### src/rtl/branch_resolve_ctrl.sv
// Branch resolution sequencer: registers a branch request, drives the shared comparator,
// returns taken/target/trap flags over a valid/ready handshake and keeps saturating statistics.
module branch_resolve_ctrl #(
  parameter int XLEN  = 32,
  parameter int CNT_W = 16
) (
  input  logic             CLK,
  input  logic             RST,
  input  logic             FLUSH,
  input  logic             REQ_VALID,
  output logic             REQ_READY,
  input  logic [2:0]       FUNC3,
  input  logic [XLEN-1:0]  RS1,
  input  logic [XLEN-1:0]  RS2,
  input  logic [XLEN-1:0]  PC,
  input  logic [XLEN-1:0]  IMM_B,
  output logic [XLEN-1:0]  CMP_A,
  output logic [XLEN-1:0]  CMP_B,
  input  logic             CMP_EQ,
  input  logic             CMP_LT,
  input  logic             CMP_LTU,
  output logic             RES_VALID,
  input  logic             RES_READY,
  output logic             TAKEN,
  output logic [XLEN-1:0]  TARGET,
  output logic             ILLEGAL,
  output logic             MISALIGN,
  output logic [CNT_W-1:0] BR_COUNT,
  output logic [CNT_W-1:0] TAKEN_COUNT
);

  typedef enum logic [1:0] {IDLE, EVAL, DONE} state_t;

  localparam logic [XLEN-1:0]  FOUR    = XLEN'(4);
  localparam logic [CNT_W-1:0] CNT_ONE = CNT_W'(1);

  state_t          state, state_nxt;
  logic [2:0]      f3_q;
  logic [XLEN-1:0] rs1_q, rs2_q, pc_q, imm_q;
  logic            accept, retire;
  logic            taken_nxt, illegal_nxt;
  logic [XLEN-1:0] target_nxt;

  // Comparator sees only the captured operands, so the request bus is free after the handshake.
  assign CMP_A  = rs1_q;
  assign CMP_B  = rs2_q;

  assign accept = REQ_VALID && REQ_READY && !FLUSH;
  assign retire = (state == DONE) && RES_READY && !FLUSH;

  always_comb begin
    state_nxt = state;
    if (FLUSH) state_nxt = IDLE;
    else begin
      case (state)
        IDLE:    if (accept) state_nxt = EVAL;
        EVAL:    state_nxt = DONE;
        DONE:    if (retire) state_nxt = IDLE;
        default: state_nxt = IDLE;
      endcase
    end
  end

  always_ff @(posedge CLK or posedge RST) begin
    if (RST) begin
      state     <= IDLE;
      REQ_READY <= 1'b0;
      RES_VALID <= 1'b0;
    end else begin
      state     <= state_nxt;
      REQ_READY <= (state_nxt == IDLE);
      RES_VALID <= (state_nxt == DONE);
    end
  end

  always_comb begin
    taken_nxt   = 1'b0;
    illegal_nxt = 1'b0;
    case (f3_q)
      3'b000:  taken_nxt = CMP_EQ;
      3'b001:  taken_nxt = !CMP_EQ;
      3'b100:  taken_nxt = CMP_LT;
      3'b101:  taken_nxt = !CMP_LT;
      3'b110:  taken_nxt = CMP_LTU;
      3'b111:  taken_nxt = !CMP_LTU;
      default: illegal_nxt = 1'b1;
    endcase
    target_nxt = taken_nxt ? (pc_q + imm_q) : (pc_q + FOUR);
  end

  always_ff @(posedge CLK or posedge RST) begin
    if (RST) begin
      f3_q        <= '0;
      rs1_q       <= '0;
      rs2_q       <= '0;
      pc_q        <= '0;
      imm_q       <= '0;
      TAKEN       <= 1'b0;
      TARGET      <= '0;
      ILLEGAL     <= 1'b0;
      MISALIGN    <= 1'b0;
      BR_COUNT    <= '0;
      TAKEN_COUNT <= '0;
    end else begin
      if (accept) begin
        f3_q  <= FUNC3;
        rs1_q <= RS1;
        rs2_q <= RS2;
        pc_q  <= PC;
        imm_q <= IMM_B;
      end
      if (state == EVAL && !FLUSH) begin
        TAKEN    <= taken_nxt;
        TARGET   <= target_nxt;
        ILLEGAL  <= illegal_nxt;
        MISALIGN <= taken_nxt && (target_nxt[1:0] != 2'b00);
      end
      // Statistics saturate at all-ones rather than wrapping.
      if (retire) begin
        if (!ILLEGAL && BR_COUNT != '1)  BR_COUNT    <= BR_COUNT + CNT_ONE;
        if (TAKEN && TAKEN_COUNT != '1)  TAKEN_COUNT <= TAKEN_COUNT + CNT_ONE;
      end
    end
  end

endmodule

### config.mk
export PLATFORM = asap7
export DESIGN_NAME = branch_resolve_ctrl
export DESIGN_NICKNAME = d
export VERILOG_FILES = /design/src/rtl/branch_resolve_ctrl.sv
export SDC_FILE = /design/constraint.sdc
export NUM_CORES = 1
export LEC_CHECK = 0
export ABC_CLOCK_PERIOD_IN_PS = 3270
export BUFFER_PORTS_ARGS = -buffer_cell BUFx2_ASAP7_75t_R
export CAP_MARGIN = 20
export CORE_ASPECT_RATIO = 0.6
export CORE_UTILIZATION = 50
export CORNER = WC
export DETAILED_ROUTE_END_ITERATION = 10
export GPL_TIMING_DRIVEN = 0
export PLACE_DENSITY = 0.74
export SLEW_MARGIN = 10
export SYNTH_ARGS = -nofsm -noshare
export SYNTH_HDL_FRONTEND = slang
export SYNTH_SLANG_ARGS = --single-unit
### constraint.sdc
# times in ps, capacitances in fF
create_clock -name CLK -period 3270 [get_ports CLK]
set_input_delay 327 -clock CLK [delete_from_list [all_inputs] [get_ports CLK]]
set_output_delay 327 -clock CLK [all_outputs]
set_load 2 [all_outputs]
==> results of run 1 <==
## worst max path at each step
stage / start / end / slack (ps) / cells past startpoint
3_3_place_gp: RST / pc_q[13]$_DFFE_PP0P_ / 1662 / 2
3_5_place_dp: CMP_LT / TARGET[16]$_DFFE_PP0P_ / 2462 / 11
2_1_floorplan: RST / BR_COUNT[0]$_DFFE_PP0P_ / 1972 / 1
6_report: pc_q[3]$_DFFE_PP0P_ / TARGET[31]$_DFFE_PP0P_ / 2522 / 9
5_1_grt: pc_q[3]$_DFFE_PP0P_ / TARGET[31]$_DFFE_PP0P_ / 2508 / 9
4_1_cts: pc_q[3]$_DFFE_PP0P_ / TARGET[31]$_DFFE_PP0P_ / 2527 / 9
## sequential cells by signal (all words and copies together) (netlist names)
signal       cells
BR_COUNT        16
CMP_B           32
pc_q            32
CMP_A           32
TAKEN            1
ILLEGAL          1
imm_q           32
TARGET          32
MISALIGN         1
RES_VALID        1
f3_q             3
TAKEN_COUNT     16
state            1
REQ_READY        1
## logic make-up after synthesis
kind of cell	after synthesis	synth area share
AOI/OAI and AO/OA	306	0.193
xor gates and xnor gates	118	0.104
adders and majority gates	18	0.0134
buffers and inverters	248	0.0745
DFF	201	0.418
other	1	0.000240
and+or+nand+nor	394	0.196
## routing by layer
layer | share of wire | up-vias | track usage
M7 | 0 | - | 0
M6 | 0 | 0 | 0
M5 | 0.051 | 0 | 0.0340
M4 | 0.13 | 207 | 0.0381
M3 | 0.42 | 970 | 0.199
M2 | 0.40 | 7461 | 0.299
M1 | - | 4978 | -
## cell type report
cell class / instances / area share
timing repair buffer: 277 / 0.0984
sequential: 201 / 0.346
inverter: 157 / 0.0314
tie: 201 / 0.0399
tap: 108 / 0.0143
clock inverter: 2 / 0.00205
multi-input combinational: 836 / 0.419
clock buffer: 17 / 0.0192
buffer: 91 / 0.0304
## through the flow
| step | std cells | setup WS (ps) | power, mW |
|---|---|---|---|
| final | 1890 | 2522 | 0.248 |
| after global routing | 1890 | 2508 | 0.256 |
| after CTS | 1890 | 2527 | 0.248 |
| after detailed placement | 1871 | 2462 | 0.207 |
| after global placement | 1865 | 1662 | 0.206 |
| after floorplan | 1486 | 1972 | 0.180 |
## cells in the final DEF (no fill, tap or decap), types with 29 or more instances in the layout
cell type and n:
XOR2x2 44, AND2x2 52, OR2x2 29, AO21x1 43, OR3x1 41, TIEHIx1 201
DFFASRHQNx1 201, NAND2x1 176, XNOR2x2 72, OA21x2 169, INVx1 156, BUFx2 360
## worst max-delay path, delay by kind of cell, from the launching register on
kind	cells	cell delay [ps]
simple gates	5	480
flops	1	86
buf+inv	1	49
compound gates	2	60
xor+xnor	1	40
## power breakdown
| part | internal, mW | total, mW | switching [mW] |
|---|---|---|---|
| combinational | 0.0645 | 0.126 | 0.0604 |
| sequential | 0.0709 | 0.0805 | 0.00907 |
| clock | 0.0214 | 0.0414 | 0.0199 |
| total | 0.157 | 0.248 | 0.0893 |
==> run_results.csv, run 1 <==
group,metric,value,unit
synthesis,ys_seq_area_frac,0.418,
synthesis,synth_top_cell_area_share,0.418,
synthesis,ys_warn_count,1,
place,detailed_place_hpwl,3500,um
final_layout,layout-drive-gt1-share,0.455,
detailed_routing,viasPerCell,7.20,
floorplanning,fp.dieH,16.8,um
synthesis,synth.most_common_cell,"DFFASRHQNx1",
final_layout,fill_cells,1957,
timing,period_share,0.229,
synthesis,synth_area_leaders,"DFFASRHQNx1 42%, OA21x2 9.5%, NAND2x1 8.5%, XNOR2x2 6.3%, XOR2x2 3.9%",
floorplanning,core,358,sq um
clock_tree,clock-sinks,201,
final_layout,multiInputGateArea,92.3,sq um
clock_tree,cts.clk_slew.worst_paths,24,ps
timing,max_slew_margin,0.652,
global_route,grt_pass1_wl,6570,um
detailed_routing,drc,0,
worst_setup_path,crit_slowest_cell,"OR5x1",
final_layout,register_area,76.2,sq um
detailed_routing,wl_m3,1810,um
final_layout,syn_to_final_growth,21.0,%
timing,max_freq,1340,MHz
worst_setup_path,cp-end-kind,"flip-flop",
worst_setup_path,critPathMaxStageDelay,106,ps
timing,hold_viol,0,
pwr,pwr_density_cell,1130,nW/um^2
timing,setup_violations,0,
timing,worstMarginPinSlew,111,ps
pwr,p_leak,2070,nW
clock_tree,cts_hold_buf,0,
synthesis,async_reset_ff_frac,1.00,
final_layout,num_antenna_cells,0,
floorplanning,die_area,447,sq um
global_route,track_usage,0.115,
worst_hold_path,whs_endpoint,"TARGET[4]$_DFFE_PP0P_",
global_route,grt_max_degree,37,
worst_setup_path,cp.arrival,831,ps
synthesis,synth.avg_cell_area,0.142,sq um
final_layout,fin_nets,1918,
clock_tree,cts_max_level,1,
worst_setup_path,path_common_cell,"OR5x1",
floorplanning,fp-row-count,54,
worst_setup_path,cp_max_fo,10,
synthesis,synthCells,1286,
clock_tree,cts_root_buffer,"BUFx8",
detailed_routing,num_vias,13600,
floorplanning,io_pins,272,
synthesis,ys_ff_latch,201,
clock_tree,clkLatencyLatePin,116,ps
synthesis,synthFlopType,"DFFASRHQNx1",
worst_setup_path,rrSetupSlack,2522,ps
timing,clock_skew,11.3,ps
clock_tree,clock_path_buffers,3,
worst_setup_path,startpoint_type,"flip-flop",
place,placement.io_buffers,271,
detailed_routing,ant_nets,0,
clock_tree,cts_setup_buffers,0,
worst_setup_path,regToRegEndpoint,"TARGET[31]$_DFFE_PP0P_",
synthesis,synth_area,182,sq um
clock_tree,cts_tree,"built",
synthesis,synthTopCellsByCount,"201 x DFFASRHQNx1, 176 x NAND2x1, 169 x OA21x2",
place,place_congestion,0.599,
final_layout,final_cell_area,220,sq um
timing,holdWs,89.0,ps
job,maxCapViolCount,0,
clock_tree,cts_buffers,13,
floorplanning,start_util,0.508,
global_route,grt_pass1_vias,12500,
run_status,status,"completed",
synthesis,yosysUniqueCellTypes,41,
detailed_routing,wl,4320,um
detailed_routing,drt_pass1_iterations,5,
final_layout,post-route-util,0.615,
pwr,ir_worst_vdd,0.423,mV
detailed_routing,m4_length,561,um
worst_hold_path,min_path_cells,1,
place,placed_area,216,sq um
worst_setup_path,crit_type,"flip-flop to flip-flop",
timing,layout_min_cycle_time,748,ps
clock_tree,ctsResizeCount,0,
timing,slew_violations,0,
worst_setup_path,reg2reg_depth,9,
global_route,grt_overflow,0,
worst_setup_path,path_cells,"BUFx3, OR4x1, OR4x1, OR5x1, OR5x1, OR5x1, XNOR2x1, AOI22x1, OA21x2",
worst_hold_path,hold_start,"TARGET[4]$_DFFE_PP0P_",
timing,fin_setup_tns,0,ps
worst_setup_path,r2r_start,"pc_q[3]$_DFFE_PP0P_",
detailed_routing,routedWlPerCell,2.29,um
worst_setup_path,crit_required,3353,ps
detailed_routing,drtIter0Drc,265,
detailed_routing,wirelength_m2,1730,um
synthesis,synth_largest_area_cell,"DFFASRHQNx1",
worst_hold_path,hp-class,"flip-flop to flip-flop",
timing,rsz0062_at_grt,"false",
floorplanning,die_w,26.6,um
Power figures use the tool's default switching activity.
==> inputs of run 2 (changes only) <==
Settings changed: ABC_CLOCK_PERIOD_IN_PS 3270 to 670, PLACE_DENSITY 0.74 to 0.77.
Clock period 3270 ps to 670 ps, I/O delays scaled along.
==> run 2 against run 1 <==
- sequential cell count unchanged
- wire length up 3.0%
- clock skew up 1.5 ps
- clock power rose to 5.0 times the previous value
- first-iteration DRC count up 7.9%
- via count up 5.2%
- cell area up 4.8%
- fmax up 14%
- sequential share of layout area down 1.6 points
- worst hold slack worse by 81 ps
- die area unchanged
- largest cell class unchanged
==> run_results.csv, run 2 (synthesis results as in run 1) <==
group,metric,value,unit
pwr,p_leak,2220,nW
timing,rsz0062_at_grt,"false",
final_layout,syn_to_final_growth,26.9,%
detailed_routing,num_vias,14300,
place,placement.io_buffers,271,
timing,period_share,0.979,
worst_setup_path,r2r_start,"imm_q[0]$_DFFE_PP0P_",
clock_tree,cts_max_level,1,
worst_setup_path,critPathMaxStageDelay,93,ps
worst_setup_path,crit_slowest_cell,"OR4x1",
clock_tree,cts_root_buffer,"BUFx8",
timing,hold_viol,0,
final_layout,fill_cells,1832,
floorplanning,die_area,447,sq um
floorplanning,fp.dieH,16.8,um
timing,max_freq,1520,MHz
global_route,grt_pass1_wl,6850,um
worst_setup_path,crit_required,753,ps
floorplanning,start_util,0.508,
detailed_routing,drt_pass1_iterations,4,
pwr,ir_worst_vdd,1.95,mV
global_route,grt_max_degree,49,
clock_tree,clkLatencyLatePin,117,ps
final_layout,num_antenna_cells,0,
worst_setup_path,cp_max_fo,6,
clock_tree,clock-sinks,201,
clock_tree,cts_buffers,13,
detailed_routing,wl,4450,um
floorplanning,io_pins,272,
worst_setup_path,path_cells,"BUFx2, NOR2x1, FAx1, MAJx2, OR4x1, AO211x2, AND2x2, OA21x2, OA221x2, XNOR2x2, OA222x2",
clock_tree,cts.clk_slew.worst_paths,28,ps
final_layout,fin_nets,2062,
pwr,p_total,1.22,mW
clock_tree,cts_tree,"built",
timing,worstMarginPinSlew,113,ps
timing,max_slew_margin,0.648,
job,maxCapViolCount,0,
detailed_routing,ant_nets,0,
clock_tree,clock_path_buffers,3,
final_layout,multiInputGateArea,92.3,sq um
final_layout,layout-drive-gt1-share,0.496,
timing,layout_min_cycle_time,656,ps
global_route,grt_pass1_vias,13300,
floorplanning,die_w,26.6,um
place,place_ws,-53.2,ps
timing,setup_ws,14.1,ps
place,place_congestion,0.604,
timing,setup_violations,0,
place,detailed_place_hpwl,3530,um
timing,clock_skew,12.8,ps
worst_setup_path,crit_type,"flip-flop to flip-flop",
floorplanning,fp-row-count,54,
detailed_routing,routedWlPerCell,2.19,um
detailed_routing,drtIter0Drc,286,
worst_setup_path,startpoint_type,"flip-flop",
global_route,grt_overflow,0,
final_layout,register_area,76.2,sq um
worst_setup_path,cp-end-kind,"flip-flop",
final_layout,final_common_cell,"BUFx2",
worst_setup_path,cp.arrival,739,ps
final_layout,final_cell_area,231,sq um
worst_hold_path,hp-class,"input pin to flip-flop",
timing,slew_violations,0,
place,placed_area,216,sq um
pwr,pwr_density_cell,5300,nW/um^2
global_route,track_usage,0.119,
detailed_routing,drc,0,
floorplanning,core,358,sq um
worst_setup_path,cp-startpoint,"imm_q[0]$_DFFE_PP0P_",
worst_hold_path,hold_start,"RS1[0]",
final_layout,final_cell_mix,"502 x BUFx2, 201 x DFFASRHQNx1, 201 x TIEHIx1",
detailed_routing,viasPerCell,7.03,
worst_setup_path,cp_top_family,"compound AO/OA/AOI/OAI gates",
run_status,status,"completed",
worst_setup_path,critical_path_buf_inv_count,1,
## run 2: cell count changes in the layout (fill, tap and decap cells not counted)
cell,before,now
INVx3,0,1
BUFx3,4,7
BUFx10,0,2
INVx4,1,0
CKINVDCx10,1,0
BUFx24,0,4
BUFx6f,0,2
BUFx8,5,3
INVx6,0,1
BUFx2,360,502
BUFx16f,16,10
INVx8,0,1
## run 2: stage by stage
stage,hold slack (ps),cells,TNS [ps],utilization
global route,4.46,2036,0,0.645
floorplan,80.7,1486,-26.4,-
CTS,7.09,2029,0,0.643
global placement,88.7,1865,-7075,0.597
finish,7.67,2036,0,0.645
detailed placement,90.3,1869,-121,0.602
## run 2: path summary, 6_finish.rpt
kind | endpoint | slack (ps) | cells after the start
worst max-delay path | TARGET[28]$_DFFE_PP0P_ | 14 | 11
worst min-delay path | CMP_A[0]$_DFFE_PP0P_ | 8 | 3
worst max register to register | TARGET[28]$_DFFE_PP0P_ | 14 | 11
min in group asynchronous | CMP_B[29]$_DFFE_PP0P_ | 24 | 4
max in group asynchronous | imm_q[16]$_DFFE_PP0P_ | 463 | 6
worst min register to register | TAKEN_COUNT[15]$_DFFE_PP0P_ | 89 | 1
## run 2: worst min-delay path, stage by stage
cell	delay, ps
BUFx2	23
BUFx2	26
OA21x2	35
## run 2: timing repair
action,4_1_cts,5_1_grt
pin swaps,4,1
resized for setup,1,6
setup buffers,5,7
setup endpoints to repair,3,3
hold buffers,134,0
endpoints found under the hold margin,155,0
## run 2: per-layer routing
| layer | vias up | global-route usage | routed length [um] |
|---|---|---|---|
| M7 | - | 0 | 0 |
| M6 | 0 | 0 | 0 |
| M3 | 1086 | 0.215 | 1950 |
| M2 | 7748 | 0.308 | 1720 |
| M5 | 0 | 0.0306 | 204 |
| M4 | 216 | 0.0354 | 583 |
| M1 | 5269 | - | - |
## run 2: power breakdown
group | switching [mW] | total [mW] | internal (mW)
registers | 0.0449 | 0.391 | 0.346
clock network | 0.0982 | 0.206 | 0.107
logic | 0.300 | 0.627 | 0.325
## run 2: area by class of cell
type	instances	share of cell area
Buffer	91	0.0298
Clock buffer	18	0.0189
Clock inverter	3	0.00139
Inverter	157	0.0300
Multi-Input combinational cell	836	0.399
Sequential cell	201	0.330
Tap cell	108	0.0136
Tie cell	201	0.0380
Timing Repair Buffer	421	0.139
==> inputs of run 3 (changes only) <==
Settings changed: PLACE_DENSITY 0.77 to 0.82.
==> run 3 against run 2 <==
- register-to-register slack about the same
- clock power up 3%
- combinational power is essentially flat
- critical endpoint is now TARGET[31]$_DFFE_PP0P_
==> run_results.csv, run 3 (synthesis results as in run 1) <==
group,metric,value,unit
detailed_routing,m4_length,579,um
pwr,seqPwrFrac,0.319,
worst_setup_path,crit_type,"flip-flop to flip-flop",
detailed_routing,drt_pass1_iterations,4,
detailed_routing,wl,4500,um
job,maxCapViolCount,0,
final_layout,final_common_cell,"BUFx2",
global_route,track_usage,0.120,
worst_setup_path,cp_top_family,"simple AND/OR/NAND/NOR gates",
worst_setup_path,cp_max_fo,10,
worst_setup_path,path_cells,"BUFx3, OR4x1, OR4x1, OR5x1, OR5x1, OR5x1, XNOR2x1, AOI22x1, OA21x2",
detailed_routing,viasPerCell,7.11,
detailed_routing,drc,0,
clock_tree,cts_tree,"built",
place,placement.io_buffers,271,
global_route,grt_max_degree,51,
worst_setup_path,cp.arrival,735,ps
clock_tree,cts_buffers,13,
floorplanning,die_area,447,sq um
clock_tree,cts_max_level,1,
timing,layout_min_cycle_time,655,ps
worst_setup_path,crit_required,751,ps
detailed_routing,wl_m3,1990,um
timing,setup_ws,15.0,ps
place,place_ws,-53.3,ps
detailed_routing,dr.max_layer_used,"M5",
pwr,pwr-share-clk,0.174,
timing,max_slew_margin,0.602,
timing,worstMarginPinSlew,127,ps
clock_tree,cts_root_buffer,"BUFx8",
detailed_routing,wirelength_m2,1730,um
worst_setup_path,startpoint_type,"flip-flop",
timing,holdWs,11.7,ps
clock_tree,cts.clk_slew.worst_paths,25,ps
final_layout,final_cell_area,231,sq um
final_layout,syn_to_final_growth,26.7,%
place,placed_area,216,sq um
detailed_routing,routedWlPerCell,2.22,um
place,dp.cells,1869,
timing,max_freq,1530,MHz
final_layout,fill_cells,1827,
worst_hold_path,hold_start,"RS1[31]",
final_layout,multiInputGateArea,92.3,sq um
detailed_routing,ant_nets,0,
timing,period_share,0.978,
pwr,power.internal,783,uW
worst_setup_path,crit_slowest_cell,"OR5x1",
final_layout,num_antenna_cells,0,
pwr,p_leak,2220,nW
run_status,status,"completed",
clock_tree,clkLatencyLatePin,113,ps
worst_setup_path,reg2reg_depth,9,
clock_tree,clock_path_buffers,3,
global_route,grt_pass1_wl,6860,um
final_layout,final_cell_mix,"496 x BUFx2, 201 x DFFASRHQNx1, 201 x TIEHIx1",
timing,setup_violations,0,
floorplanning,io_pins,272,
timing,hold_viol,0,
place,detailed_place_hpwl,3500,um
final_layout,post-route-util,0.644,
worst_setup_path,r2r_start,"pc_q[8]$_DFFE_PP0P_",
place,place_congestion,0.601,
worst_setup_path,critPathMaxStageDelay,90,ps
pwr,power.switching,443,uW
floorplanning,fp-row-count,54,
worst_setup_path,setup.worst_path.end,"TARGET[31]$_DFFE_PP0P_",
detailed_routing,drtIter0Drc,354,
worst_setup_path,rrSetupSlack,15,ps
worst_setup_path,critical_path_buf_inv_count,1,
detailed_routing,num_vias,14400,
floorplanning,core,358,sq um
worst_setup_path,regToRegEndpoint,"TARGET[31]$_DFFE_PP0P_",
pwr,comb_power_share,0.508,
pwr,pwr_density_cell,5330,nW/um^2
timing,rsz0062_at_grt,"false",
worst_setup_path,cp-end-kind,"flip-flop",
final_layout,fin_cells,2029,
floorplanning,fp.dieH,16.8,um
floorplanning,start_util,0.508,
timing,slew_violations,0,
worst_setup_path,cp-startpoint,"pc_q[8]$_DFFE_PP0P_",
clock_tree,clock-sinks,201,
timing,clock_skew,9.65,ps
global_route,grt_pass1_vias,13100,
worst_setup_path,worstSetupPathDepth,9,
floorplanning,die_w,26.6,um
pwr,ir_worst_vdd,1.99,mV
worst_setup_path,path_common_cell,"OR5x1",
final_layout,fin_nets,2055,
worst_hold_path,hp-class,"input pin to flip-flop",
global_route,grt_overflow,0,
final_layout,layout-drive-gt1-share,0.494,
final_layout,register_area,76.2,sq um
pwr,swShare,0.361,
[run 3: how the worst min path moves through the flow]
stage | end | slack, ps | depth (start not counted)
6_report | CMP_A[31]$_DFFE_PP0P_ | 12 | 3
5_1_grt | CMP_A[29]$_DFFE_PP0P_ | 5 | 3
4_1_cts | CMP_B[25]$_DFFE_PP0P_ | 9 | 3
3_5_place_dp | TAKEN_COUNT[11]$_DFFE_PP0P_ | 86 | 2
3_3_place_gp | TARGET[4]$_DFFE_PP0P_ | 90 | 1
2_1_floorplan | TARGET[4]$_DFFE_PP0P_ | 81 | 1
[run 3: metal layers]
layer  vias to the layer above  global-route usage
M5                           0              0.0324
M1                        5256                   -
M2                        7837               0.307
M3                        1136               0.219
M4                         203              0.0335
M7                           -                   0
M6                           0                   0
[run 3: timing repair]
item	CTS	global route
setup endpoints to repair	4	3
hold endpoints to repair	144	0
pin swaps	4	0
hold buffers	134	0
resized for setup	0	3
setup buffers	5	0
[run 3: worst reg2reg max path, delay by kind of cell, from the launching register on]
family          cells  stage delay, ps
flops               1              86
simple gates        5             388
buf+inv             1              47
xor+xnor            1              40
compound gates      2              61
[run 3: per-stage QoR]
stage / setup TNS [ps] / total power, mW
final: 0 / 1.23
after global routing: 0 / 1.27
after CTS: 0 / 1.23
after detailed placement: -122 / 1.00
after global placement: -5797 / 0.995
after floorplan: -26.4 / 0.872
[run 3: power by group through the flow]
stage | clock [mW] | sequential (mW) | combinational, mW
2_1_floorplan | 0 | 0.390 | 0.482
6_report | 0.213 | 0.392 | 0.624
4_1_cts | 0.216 | 0.391 | 0.619
3_5_place_dp | 0 | 0.396 | 0.607
3_3_place_gp | 0 | 0.397 | 0.597
5_1_grt | 0.224 | 0.395 | 0.649
[run 3: area by class of cell]
class                      count  area share
clock buffer                  19      0.0200
tie                          201      0.0381
sequential                   201       0.330
tap                          108      0.0136
timing repair buffer         414       0.137
inverter                     157      0.0301
buffer                        91      0.0294
clock inverter                 2     0.00145
multi-input combinational    836       0.400
